File: src/rtl/simd_warp_receiver.sv
// rtl/simd_warp_receiver.sv - per-core warp dispatch receiver that slices a kernel into lane batches
package simd_warp_pkg;
    localparam int NUM_SIMD_CORES  = 4;
    localparam int LOG2_SIMD_CORES = 2;
    localparam int THREAD_W        = 16;
    localparam int PC_W            = 32;
    localparam int WARP_W          = 6;

    typedef struct packed {
        logic [THREAD_W-1:0] thread_count;
        logic [PC_W-1:0]     start_pc;
        logic [WARP_W-1:0]   warp_id;
    } kernel_t;
endpackage

module simd_warp_receiver
    import simd_warp_pkg::*;
#(
    parameter int CORE_ID = 0,
    parameter int LANES   = 4
) (
    input  logic                       clk,
    input  logic                       rst,
    input  logic                       kernel_valid,
    input  logic [LOG2_SIMD_CORES-1:0] simd_core_id,
    input  kernel_t                    kernel_in,
    output logic                       batch_valid,
    input  logic                       batch_ready,
    output logic [PC_W-1:0]            batch_pc,
    output logic [WARP_W-1:0]          batch_warp_id,
    output logic [THREAD_W-1:0]        batch_base,
    output logic [LANES-1:0]           lane_mask,
    input  logic                       batch_done,
    output logic [LOG2_SIMD_CORES-1:0] freed_simd_core,
    output logic                       is_simd_free,
    output logic                       busy,
    output logic                       dispatch_overrun
);
    // One extra bit so issued + LANES never wraps for thread counts near the maximum
    localparam int CW = THREAD_W + 1;

    typedef enum logic [1:0] {IDLE, ISSUE, WAIT, RELEASE} state_t;

    state_t        state;
    state_t        next_state;
    kernel_t       kern;
    logic [CW-1:0] issued;
    logic [CW-1:0] next_issued;
    logic [CW-1:0] thread_count_w;
    logic          id_match;
    logic          accept;
    logic          overrun;

    assign id_match       = kernel_valid && (simd_core_id == LOG2_SIMD_CORES'(CORE_ID));
    assign accept         = id_match && (state == IDLE);
    assign thread_count_w = {1'b0, kern.thread_count};
    assign next_issued    = issued + CW'(LANES);

    // State register
    always_ff @(posedge clk or posedge rst) begin
        if (rst) begin
            state <= IDLE;
        end else begin
            state <= next_state;
        end
    end

    // Next-state decode
    always_comb begin
        next_state = state;
        case (state)
            IDLE: begin
                if (accept) begin
                    next_state = (kernel_in.thread_count == '0) ? RELEASE : ISSUE;
                end
            end
            ISSUE: begin
                if (batch_ready) begin
                    next_state = WAIT;
                end
            end
            WAIT: begin
                if (batch_done) begin
                    next_state = (next_issued >= thread_count_w) ? RELEASE : ISSUE;
                end
            end
            RELEASE: begin
                next_state = IDLE;
            end
            default: next_state = IDLE;
        endcase
    end

    // Held kernel, issue progress and the sticky overrun flag
    always_ff @(posedge clk or posedge rst) begin
        if (rst) begin
            kern    <= '0;
            issued  <= '0;
            overrun <= 1'b0;
        end else begin
            if (accept) begin
                kern   <= kernel_in;
                issued <= '0;
            end else if (state == WAIT && batch_done) begin
                issued <= next_issued;
            end
            if (id_match && state != IDLE) begin
                overrun <= 1'b1;
            end
        end
    end

    // Lane i is active while its global thread index is below thread_count
    always_comb begin
        lane_mask = '0;
        for (int i = 0; i < LANES; i++) begin
            lane_mask[i] = (issued + CW'(i)) < thread_count_w;
        end
    end

    assign batch_valid      = (state == ISSUE);
    assign busy             = (state != IDLE);
    assign is_simd_free     = (state == RELEASE);
    assign batch_pc         = kern.start_pc;
    assign batch_warp_id    = kern.warp_id;
    assign batch_base       = issued[THREAD_W-1:0];
    assign freed_simd_core  = LOG2_SIMD_CORES'(CORE_ID);
    assign dispatch_overrun = overrun;

endmodule

File: config.mk
export PLATFORM = ihp-sg13g2
export DESIGN_NAME = simd_warp_receiver
export DESIGN_NICKNAME = d
export VERILOG_FILES = /design/src/rtl/simd_warp_receiver.sv
export SDC_FILE = /design/constraint.sdc
export NUM_CORES = 1
export LEC_CHECK = 0
export BUFFER_PORTS_ARGS = -buffer_cell sg13g2_buf_2
export CAP_MARGIN = 20
export CORE_ASPECT_RATIO = 0.5
export CORE_UTILIZATION = 49
export CTS_CLUSTER_SIZE = 7
export DETAILED_ROUTE_END_ITERATION = 6
export PLACE_DENSITY = 0.78
export REMOVE_ABC_BUFFERS = 1
export SLEW_MARGIN = 20
export SYNTH_ARGS = -nofsm -noshare
export SYNTH_HDL_FRONTEND = slang
export SYNTH_SLANG_ARGS = --single-unit
File: constraint.sdc
create_clock -name clk -period 1.7 [get_ports clk]
set_input_delay 0.17 -clock clk [delete_from_list [all_inputs] [get_ports clk]]
set_output_delay 0.17 -clock clk [all_outputs]
set_load 0.05 [all_outputs]
## After elaboration in Yosys (flattened, before gate mapping)

Cells that the tools add are included.
Widths: inputs -> output; s select.

| word-level totals | value |
|---|---|
| output and inout bits | 64 |
| input bits | 61 |
| register bits | 74 |
| logic and storage cells | 39 |

| operators by class | value |
|---|---|
| multiplexer cells | 8 |
| order comparisons | 5 |
| reduce and logical (&&, ||, !) cells | 10 |
| $add $sub $neg | 4 |
| eq/ne operators | 6 |

Operator list:

| kind | number |
|---|---|
| $lt 17x16->1 | 4 |
| $add 17x2->17 const B | 2 |
| $mux 17 | 2 |
| $add 17x1->17 const B | 1 |
| $add 17x3->17 const B | 1 |
| $ge 17x16->1 | 1 |
| $logic_not 16->1 | 1 |
| $mux 2 | 5 |
| $pmux 2 s4 | 1 |
| $eq 2x2->1 const B | 2 |
| $logic_and 1x1->1 | 4 |
| $logic_not 2->1 | 2 |
| $ne 2x2->1 const B | 2 |
| $reduce_bool 2->1 | 2 |
| $reduce_and 3->1 | 1 |
| $eq 2x1->1 const B | 1 |
| $ne 2x1->1 const B | 1 |

## Logic depth before layout (Yosys ltp)

Gate-level depths: netlist of run 1.

| logic depth | value |
|---|---|
| depth after elaboration | 5 |
| gate-level depth with buffers | 9 |
| gate-level depth less buffers | 7 |

## Worst setup path after synthesis of run 1

No wires, ideal clock.

| path | value |
|---|---|
| kind | register -> register |
| start | reg issued[4] |
| end | reg state[1] |
| data required time | 1.584 ns |
| path buffers | 2 |
| arrival time | 1.400 ns |
| path slack | 0.184 ns |
| clock period less this slack | 1.516 ns |
| cell stages (with the launch flop) | 10 |
| setup time | 0.116 ns |
| path through | dfrbpq_1 -> buf_16 -> nand4_1 -> buf_4 -> nor4_2 -> and2_2 -> a21oi_2 -> or3_1 -> nor4_2 -> or4_1 |

| on the way | value |
|---|---|
| longest elaborated chain between the ends | 5 |

RTL lines:

| element | RTL line | RTL |
|---|---|---|
| from (decl) | 47 | `logic [CW-1:0] issued;` |
| from (signal assigned) | 105 | `issued <= next_issued;` |
| $add 17x3->17 | 57 | `assign next_issued = issued + CW'(LANES);` |
| $ge 17x16->1 | 84 | `next_state = (next_issued >= thread_count_w) ? RELEASE : ISSUE;` |
| $mux 2 | 84 |  |
| $mux 2 | 83 | `if (batch_done) begin` |
| $pmux 2 s4 | 71 | `case (state)` |
| to (signal assigned) | 64 | `state <= next_state;` |
| to (decl) | 44 | `state_t state;` |

No other way between the ends. The select of a mux whose other input is x is not followed.
A chain may end at the register's enable or synchronous reset.

## Final worst setup path of run 1

| path | value |
|---|---|
| start | reg issued[10] |
| end | out lane_mask[1] |

| on the way | value |
|---|---|
| longest elaborated chain between the ends | 2 |

RTL lines:

| element | RTL line | RTL |
|---|---|---|
| $add 17x1->17 | 117 | `lane_mask[i] = (issued + CW'(i)) < thread_count_w;` |
| $lt 17x16->1 | 117 |  |
| to (decl) | 32 | `output logic [LANES-1:0] lane_mask,` |

No other way between the ends.

==> impl_results.md, run 1 <==
- Placement Cell Area: 8488 sq um
- Final RePlAce weighted congestion: 0.5366
- Drt wl/cell: 27.90 um
- Layout cell share with drive strength beyond 1: 30.63%
- Vias in the first global route: 3832
- Final period util: 99.76%
- Worst slew pin tran: 0.2956 ns
- I/O pin cnt: 125
- Synth-to-layout area growth: 24.20%
- Die Span Y: 123.9 um
- Utilization after layout: 62.41%
- Max Clock Skew: 0.009196 ns
- Smallest setup slack after layout: 0.004037 ns
- RSZ-0062 raised after global routing: true
- Max-slew headroom: 88.21%
- Startpoint Class: flip-flop
- Post-DP HPWL: 13030 um
- Clock latency at the later pin of the worst-skew pair: 0.29 ns
- Antenna-violating nets left: 0
- CP arrival: 1.53 ns
- # DRC: 0
- Seq/Total Area, Yosys: 45.58%
- Vias per Instance: 6.222
- Tapcells: 0
- Cells along the critical path: nand2b_1 > and4_1 > buf_1 > nand3_1 > inv_1 > and4_2 > a21oi_2 > buf_8
- Final setup fails: 0
- Layout Nets: 659
- Worst vdd ir: 7.400 mV
- Fin cells: 604
- Final slew viol count: 0
- Hold Buf Count CTS: 0
- Hold WC Path Type: primary input to flip-flop
- Clk Tree Root Cell: buf_8
- Status: finished, violations left
- Routed vias: 3758
- Synth Register Bits: 72
- GRT overflow: 0
- Gr usage total: 8.400%
- Critical path fanouts, max: 8
- First-pass GRT wire length: 25450 um
- GRT Metal3 Usage: 12.77%
- Final worst path period need: 1.696 ns
- CTS tree: done
- TritonCTS Sinks: 72
- Row count: 23
- Post-Syn Area: 7738 sq um
- Inserted Clock Buffers: 17
- First-pass DRT Iterations: 4
- Final Hold Fails: 0
- Post-Place Worst Slack: 0.1086 ns
- Core ar.: 15400 sq um
- Starting Density: 50.25%
- Failing checks: max-fanout violations
- CP Capture Type: output port
- Most used routing layer: Metal2
- H-Tree Level Count: 4
- Metal2 usage: 21.82%
- Required @ worst endpoint: 1.53 ns
- Yosys cell types: 35
- Inst Count DP: 561
- Synth Instances: 477
- Max cap viols: 0
- Diode count: 0
- Critical path class: flip-flop to output port
- LEAKAGE: 442.8 nW
- Design Power: 8.324 mW
- Syn Area/Cell: 16.22 sq um
- Power density cells: 866.2 nW/um^2
- Buffers on Ports: 120
- DR iter-0 viols: 341
- CP max-delay cell: dfrbpq_2
- CTS clk-pin slew, worst paths: 0.03 ns
- Total Wirelength: 16850 um
- Setup slack, reg-to-reg: 0.08 ns
- Clock buffer depth: 2
- Die width: 212.7 um
- Fmax: 589.6 MHz
- Largest net degree at the start of global routing: 17
- Antenna violations before repair: 0
- Synth warnings: 1
- CP peak stage delay: 0.23 ns
- Post-layout instance area: 9611 sq um
- Die area: 26350 sq um
- Grt Metal4 use: 0.01689%
- Max-fanout violation count: 1
[cell usage in the layout (no fill, tap or decap), drive strengths merged]
cell and instances:
nand2b 19, a221oi 11, nor2 18, and4 4
mux2 54, or2 4, dfrbpq 72, nor3 13
nand3b 2, or4 2, nor4 9, a22oi 10
nand2 21, or3 4, nand4 6, xor2 1
xnor2 4, nor2b 10, and2 7, o21ai 36
a21o 9, a21oi 26, and3 4, buf 205
tielo 4, inv 33, nand3 16
[metrics by stage]
stage	setup TNS [ns]	hold WS, ns
2_1_floorplan	-34.31	0.2980
3_3_place_gp	0	0.2722
3_5_place_dp	0	0.2753
4_1_cts	0	0.04451
5_1_grt	-0.3786	0.03969
6_report	0	0.06683
[final cells by class]
class,instances,area [sq um]
fillers,747,5788
flip-flops and latches,72,3554
multi-input cells,290,3398
repair buffers,188,1696
clock buffers,17,749.3
inverters,25,139.7
clock inverters,8,43.55
tie cells,4,29.03
[path summary, 6_finish.rpt]
| path | startpoint | to | depth (start not counted) |
|---|---|---|---|
| max reg2reg | issued[4]$_DFFE_PP0P_ | state[1]$_DFFE_PP0P_ | 8 |
| min reg2reg | dispatch_overrun$_DFFE_PP0P_ | dispatch_overrun$_DFFE_PP0P_ | 1 |
| max in group asynchronous | rst | issued[3]$_DFFE_PP0P_ | 4 |
| min | kernel_in[2] | batch_warp_id[2]$_DFFE_PP0P_ | 2 |
| max | issued[10]$_DFFE_PP0P_ | lane_mask[1] | 8 |
| min in group asynchronous | rst | batch_pc[4]$_DFFE_PP0P_ | 2 |
[cells in the mapped netlist]
| master | instances | share of area (%) |
|---|---|---|
| buf_1 | 80 | 7.5 |
| dfrbpq_1 | 72 | 46 |
| mux2_1 | 54 | 13 |
| o21ai_1 | 36 | 4.2 |
| a21oi_1 | 25 | 2.9 |
| inv_1 | 25 | 1.8 |
| nand2_1 | 21 | 2.0 |
| nand2b_1 | 19 | 2.2 |
| nor2_1 | 18 | 1.7 |
| nand3_1 | 16 | 1.9 |
| nor3_1 | 12 | 1.4 |
| a221oi_1 | 11 | 2.1 |
| a22oi_1 | 10 | 1.4 |
| nor2b_1 | 10 | 1.2 |
| a21o_1 | 9 | 1.5 |
| nor4_1 | 7 | 0.98 |
| and2_1 | 6 | 0.70 |
| nand4_1 | 6 | 0.84 |
| and3_1 | 4 | 0.66 |
| and4_1 | 4 | 0.75 |
| buf_2 | 4 | 0.47 |
| or2_1 | 4 | 0.47 |
| or3_1 | 4 | 0.66 |
| xnor2_1 | 4 | 0.75 |
| buf_8 | 3 | 0.91 |
| nand3b_1 | 2 | 0.33 |
| nor4_2 | 2 | 0.56 |
| or4_1 | 2 | 0.38 |
| a21oi_2 | 1 | 0.19 |
| and2_2 | 1 | 0.14 |
| buf_16 | 1 | 0.59 |
| buf_4 | 1 | 0.19 |
| nor3_2 | 1 | 0.21 |
| tielo | 1 | 0.094 |
| xor2_1 | 1 | 0.19 |
[report_power, final]
part / internal [mW] / switching [mW]
sequential: 3.25 / 0.363
combinational: 1.06 / 1.65
clock: 1.42 / 0.579
total: 5.73 / 2.59
[cells by family after synthesis]
| group | after synthesis | share of synthesized area (%) |
|---|---|---|
| flip-flops | 72 | 45.58 |
| other | 1 | 0.09379 |
| AND/OR/NAND/NOR | 139 | 17.02 |
| AO/OA/AOI/OAI | 92 | 12.28 |
| XOR/XNOR | 5 | 0.9379 |
| buffers and inverters | 114 | 11.42 |
| multiplexers | 54 | 12.66 |
[sequential cells by signal (all words and copies together), names as in the netlist]
name,count
issued,15
batch_warp_id,6
kern,16
batch_pc,32
dispatch_overrun,1
state,2
[worst max-delay path, delay by kind of cell (launching register included)]
family / cells / cell delay (ns)
and+or+nand+nor: 4 / 0.64
AOI/OAI and AO/OA: 1 / 0.09
buffers and inverters: 3 / 0.28
DFF: 1 / 0.23
[repair_timing]
item | 4_1_cts | 5_1_grt
endpoints found under the setup margin | 4 | 5
pin swaps | 5 | 13
setup buffers | 12 | 6
resized for setup | 17 | 29
cloned | 0 | 0
[per-layer routing]
metal | wire, um | up-vias
Metal4 | 715 | 2
Metal1 | - | 1908
Metal2 | 9148 | 1726
Metal3 | 6977 | 122
Metal5 | 9 | -
Power figures use the tool's default switching activity.
==> run 2, diff against run 1 <==
--- a/config.mk
+++ b/config.mk
@@ -5,13 +5,14 @@
 export SDC_FILE = /design/constraint.sdc
 export NUM_CORES = 1
 export LEC_CHECK = 0
+export ABC_AREA = 1
 export BUFFER_PORTS_ARGS = -buffer_cell sg13g2_buf_2
 export CAP_MARGIN = 20
 export CORE_ASPECT_RATIO = 0.5
-export CORE_UTILIZATION = 49
+export CORE_UTILIZATION = 48
 export CTS_CLUSTER_SIZE = 7
 export DETAILED_ROUTE_END_ITERATION = 6
-export PLACE_DENSITY = 0.78
+export PLACE_DENSITY = 0.79
 export REMOVE_ABC_BUFFERS = 1
 export SLEW_MARGIN = 20
 export SYNTH_ARGS = -nofsm -noshare
==> run 2 against run 1 <==
The run ends with max-fanout violations, negative setup slack unresolved; sequential power decreased by 4%; synthesized cell count fell by 6.9%; die area shrank 6.7%; highest routed layer is now Metal4.
==> impl_results.md, run 2 <==
- Max-slew headroom: 90.29%
- Area share of the largest cell type after synthesis: 50.92%
- Antenna violations before repair: 0
- Worst vdd ir: 19.24 mV
- Fmax: 528.1 MHz
- CTS clk-pin slew, worst paths: 0.03 ns
- Main synth FF type: dfrbpq_1
- Syn Area/Cell: 15.60 sq um
- Most common cell after layout, fill and taps aside: buf_2
- Fin cells: 576
- Placement Cell Area: 7795 sq um
- Starting Density: 49.16%
- Final RePlAce weighted congestion: 0.5481
- Max-fanout violation count: 1
- Hold WC Path Type: primary input to flip-flop
- Inserted Clock Buffers: 17
- Final Hold Fails: 0
- TritonCTS Sinks: 72
- Metal2 wire length: 7803 um
- Final slew viol count: 0
- Count leader, synth: dfrbpq_1
- Layout cell share with drive strength beyond 1: 30.73%
- Final worst path period need: 1.893 ns
- H-Tree Level Count: 4
- Clock buffer depth: 2
- Core ar.: 14090 sq um
- Top cells by area, synth: dfrbpq_1 51%, mux2_1 10%, buf_1 6.8%
- Synth Instances: 444
- Max cap viols: 0
- Die Span Y: 119.9 um
- Synth-to-layout area growth: 27.27%
- Layout Nets: 631
- Metal4 routed WL: 458 um
- # DRC: 0
- CP arrival: 1.72 ns
- Clock latency at the later pin of the worst-skew pair: 0.29 ns
- Flip-flop count of the largest register after layout: 32
- Critical path class: flip-flop to output port
- Drt wl/cell: 23.91 um
- Yosys cell types: 28
- Routed vias: 3170
- Smallest setup slack after layout: -0.1934 ns
- Total Wirelength: 13780 um
- RSZ-0062 raised after global routing: true
- Top post-synthesis cells by count: 72 x dfrbpq_1, 65 x buf_1, 54 x nand2_1
- Power density cells: 866.4 nW/um^2
- Startpoint Class: flip-flop
- Yosys top cell by area: dfrbpq_1
- Critical path fanouts, max: 2
- Inst Count DP: 529
- First-pass GRT wire length: 21350 um
- Largest net degree at the start of global routing: 17
- CTS tree: done
- Die width: 204.9 um
- Gr usage total: 7.653%
- Seq/Total Area, Yosys: 50.92%
- Required @ worst endpoint: 1.53 ns
- Buffers on Ports: 120
- Design Power: 7.638 mW
- Diode count: 0
- Die area: 24580 sq um
- Final setup fails: 4
- Row count: 22
- Antenna-violating nets left: 0
- Min Hold Slack: 0.06272 ns
- DR iter-0 viols: 203
- I/O pin cnt: 125
- Leading cell types in the layout, fill and taps excluded: 122 x buf_2, 68 x dfrbpq_1, 53 x nand2_1
- Max Clock Skew: 0.006425 ns
- Max Used Layer: Metal4
- Post-layout instance area: 8816 sq um
- Post-DP HPWL: 10780 um
- Clk Tree Root Cell: buf_8
- Synth warnings: 1
- Worst slew pin tran: 0.2435 ns
- Vias in the first global route: 3298
- Synth Register Bits: 72
- LEAKAGE: 396.9 nW
- GRT overflow: 0
- First-pass DRT Iterations: 4
- Failing checks: max-fanout violations, negative setup slack
- Post-Syn Area: 6927 sq um
- Vias per Instance: 5.503
- CP Capture Type: output port
- Status: finished, violations left
- DR WL Metal3: 5513 um
- Tapcells: 0
- Final period util: 111.4%
run 2: cell count changes after synthesis, sizes merged, moves of 11 or more:
cell    previous run  this run
buf               89        65
inv               25        50
mux2              54        40
nand2             21        65
nand2b            19         8
nor2              18        45
o21ai             36        23
run 2: cells by family (layout without fill, tap and decap cells):
family / after synthesis / count (layout) / share of synthesized area, %
buffers and inverters: 115 / 244 / 10.84
DFF: 72 / 72 / 50.92
and+or+nand+nor: 149 / 149 / 17.79
muxes: 40 / 40 / 10.48
AOI/OAI and AO/OA: 61 / 61 / 8.612
other: 1 / 4 / 0.1048
xor gates and xnor gates: 6 / 6 / 1.257
run 2: worst paths after layout:
path | start | endpoint | slack [ns] | cells past startpoint
setup / recovery | issued[6]$_DFFE_PP0P_ | lane_mask[0] | -0.19 | 16
hold / removal | kernel_in[48] | kern[48]$_DFFE_PP0P_ | 0.06 | 3
setup reg to reg | issued[2]$_DFFE_PP0P_ | state[1]$_DFFE_PP0P_ | 0.18 | 16
hold reg to reg | dispatch_overrun$_DFFE_PP0P_ | dispatch_overrun$_DFFE_PP0P_ | 0.29 | 1
max in group asynchronous | rst | batch_pc[10]$_DFFE_PP0P_ | 1.04 | 4
min in group asynchronous | rst | batch_pc[22]$_DFFE_PP0P_ | 0.24 | 2
run 2: cell type report:
type	count	area, sq um
inverters	50	292.1
multi-input cells	256	2665
clock buffers	17	749.3
flip-flops and latches	72	3534
tie cells	4	29.03
repair buffers	169	1502
clock inverters	8	43.55
fillers	722	5274
run 2: what timing repair did:
action,CTS,global route
pin swaps,3,7
hold buffers,0,0
resized for setup,16,3
setup endpoints to repair,3,5
setup buffers,14,9
run 2: where the power goes:
group          internal (mW)  switching [mW]
clock network           1.42           0.558
registers               3.19           0.275
logic                  0.753            1.44
total                   5.36            2.28
run 2: routing by layer:
layer | GRT usage, % | up-vias
Metal5 | 0 | -
Metal4 | 0.01888 | 0
Metal3 | 11.34 | 78
Metal2 | 20.46 | 1391
Metal1 | - | 1701
run 2: critical path: stages, from the launching register on:
cell and delay (ns):
dfrbpq_2 0.20, inv_4 0.03, a22oi_1 0.08, inv_1 0.06
a221oi_1 0.14, buf_1 0.11, buf_1 0.06, buf_1 0.06
buf_1 0.06, buf_1 0.06, buf_1 0.07, buf_1 0.06
buf_1 0.06, a21oi_1 0.07, nor3_1 0.12, nor2_1 0.07
buf_4 0.11
run 2: per-stage QoR:
stage               utilization (%)  setup slack, ns  TNS [ns]
finish                        62.57          -0.1934   -0.4993
global route                  62.57          -0.3295    -1.130
CTS                           62.08         -0.06719   -0.1879
detailed placement            55.32          0.09703         0
global placement              55.32           0.1757         0
floorplan                         -          -0.3160    -16.74
==> run 3, diff against run 2 <==
--- a/config.mk
+++ b/config.mk
@@ -8,12 +8,13 @@
 export ABC_AREA = 1
 export BUFFER_PORTS_ARGS = -buffer_cell sg13g2_buf_2
 export CAP_MARGIN = 20
+export CELL_PAD_IN_SITES_DETAIL_PLACEMENT = 1
+export CELL_PAD_IN_SITES_GLOBAL_PLACEMENT = 1
 export CORE_ASPECT_RATIO = 0.5
-export CORE_UTILIZATION = 48
+export CORE_UTILIZATION = 37
 export CTS_CLUSTER_SIZE = 7
 export DETAILED_ROUTE_END_ITERATION = 6
-export PLACE_DENSITY = 0.79
-export REMOVE_ABC_BUFFERS = 1
+export PLACE_DENSITY_LB_ADDON = 0.1
 export SLEW_MARGIN = 20
 export SYNTH_ARGS = -nofsm -noshare
 export SYNTH_HDL_FRONTEND = slang
==> run 3 against run 2 <==
Total power increased by 0.86%; register-to-register slack about the same; maximum frequency increased by 4.3%; first-iteration DRC count decreased by 39%; the run still ends with max-fanout violations, negative setup slack unresolved; wire length increased by 14%; final cell count decreased by 0.52%; critical path type unchanged; hold slack got worse by 0.0025 ns; largest cell class unchanged; clock skew increased by 0.00099 ns; global-route usage decreased by 0.57 points; via count decreased by 0.28%.
==> impl_results.md, run 3 (synthesis gave the netlist of run 2 again) <==
- Hold Buf Count CTS: 0
- Layout cell share with drive strength beyond 1: 32.11%
- Row count: 25
- Core ar.: 18230 sq um
- Gr usage total: 7.079%
- Max-slew headroom: 89.43%
- Fin cells: 573
- CTS clk-pin slew, worst paths: 0.03 ns
- CP Capture Type: output port
- Final slew viol count: 0
- Synth-to-layout area growth: 27.48%
- Most common cell after layout, fill and taps aside: buf_2
- # DRC: 0
- Max Clock Skew: 0.007416 ns
- CTS tree: done
- GRT Metal3 Usage: 11.44%
- Status: finished, violations left
- Post-Place Worst Slack: 0.09339 ns
- Critical path class: flip-flop to output port
- Final setup fails: 3
- Final worst path period need: 1.815 ns
- Worst vdd ir: 8.963 mV
- Diode count: 0
- Critical path fanouts, max: 2
- CP arrival: 1.64 ns
- Starting Density: 37.99%
- Post-layout instance area: 8831 sq um
- Layout Nets: 628
- Vias in the first global route: 3512
- TritonCTS Sinks: 72
- Clock latency at the later pin of the worst-skew pair: 0.30 ns
- Antenna violations before repair: 0
- CP max-delay cell: dfrbpq_2
- Drt wl/cell: 27.38 um
- Total Wirelength: 15690 um
- Max cap viols: 0
- Final RePlAce weighted congestion: 0.5591
- Die Span Y: 131.8 um
- Hold WC Path Type: primary input to flip-flop
- Power density cells: 872.4 nW/um^2
- First-pass DRT Iterations: 4
- Most used routing layer: Metal2
- Antenna-violating nets left: 0
- I/O pin cnt: 125
- Inserted Clock Buffers: 17
- H-Tree Level Count: 4
- DR iter-0 viols: 123
- Inst Count DP: 532
- Footprint of the multi-input gates: 2682 sq um
- Failing checks: max-fanout violations, negative setup slack
- Die area: 30110 sq um
- Die width: 228.5 um
- Routed vias: 3161
- Worst slew pin tran: 0.2649 ns
- CP peak stage delay: 0.20 ns
- Final Hold Fails: 0
- RSZ-0062 raised after global routing: true
- Register area: 3540 sq um
- LEAKAGE: 601.3 nW
- Placement Cell Area: 7796 sq um
- Final period util: 106.7%
- Smallest setup slack after layout: -0.1147 ns
- Cells along the critical path: inv_4 > a22oi_1 > inv_1 > a221oi_1 > nand4_1 > nand3b_1 > nand2b_1 > a21oi_2 > nor2_2 > inv_2 > nor2_2 > inv_2 > o21ai_1 > buf_4
- Fmax: 551.1 MHz
- Clock buffer depth: 2
- Largest net degree at the start of global routing: 17
- Buffers on Ports: 120
- Max-fanout violation count: 1
- TNS Setup: -0.2944 ns
- FILL cells: 1234
- First-pass GRT wire length: 24060 um
- Metal2 usage: 17.48%
- Tapcells: 0
- Clk Tree Root Cell: buf_8
- Vias per Instance: 5.517
- Post-DP HPWL: 12560 um
- Leading cell types in the layout, fill and taps excluded: 121 x buf_2, 65 x dfrbpq_1, 52 x nand2_1
- Startpoint Class: flip-flop
- Required @ worst endpoint: 1.53 ns
- GRT overflow: 0
- Design Power: 7.704 mW
- Flip-flop count of the largest register after layout: 32
- Grt Metal4 use: 0%
[run 3: repair_timing]
item	4_1_cts	5_1_grt
gates resized for setup	14	17
setup buffers	16	3
pin swaps	3	8
endpoints found under the setup margin	4	5
[run 3: where the power goes]
group          internal (mW)  switching (mW)
combinational          0.753            1.46
clock                   1.42           0.597
sequential              3.19           0.277
total                   5.37            2.34
[run 3: area by class of cell]
type	count	share of cell area, %
inverter	50	3.308
timing repair buffer	166	16.93
clock buffer	17	8.486
tie	4	0.3287
clock inverter	8	0.4931
multi-input combinational	256	30.37
sequential	72	40.09
[run 3: worst paths after layout]
check,start,endpoint,slack [ns],cells past startpoint
setup / recovery,issued[6]$_DFFE_PP0P_,lane_mask[2],-0.11,14
hold / removal,kernel_in[46],kern[46]$_DFFE_PP0P_,0.06,3
setup reg to reg,issued[3]$_DFFE_PP0P_,state[1]$_DFFE_PP0P_,0.19,15
hold reg to reg,dispatch_overrun$_DFFE_PP0P_,dispatch_overrun$_DFFE_PP0P_,0.29,1
max in group asynchronous,rst,kern[50]$_DFFE_PP0P_,1.04,4
min in group asynchronous,rst,batch_pc[9]$_DFFE_PP0P_,0.15,2
[run 3: metal layers]
metal	part of all wire, %	routed length (um)	vias to the layer above
Metal5	0	0	-
Metal4	0.83	131	0
Metal3	44	6942	17
Metal2	55	8616	1445
Metal1	-	-	1699
[run 3: critical path, delay by kind of cell, from the launching register on]
family | cells | cell delay, ns
and+or+nand+nor | 5 | 0.53
AOI/OAI and AO/OA | 4 | 0.33
buffers and inverters | 5 | 0.29
DFF | 1 | 0.20
[run 3: metrics by stage]
step	util [%]	hold slack, ns
floorplan	-	0.2783
finish	48.43	0.06020
CTS	48.01	0.03404
global placement	42.76	0.2767
global route	48.43	0.03604
detailed placement	42.76	0.2823
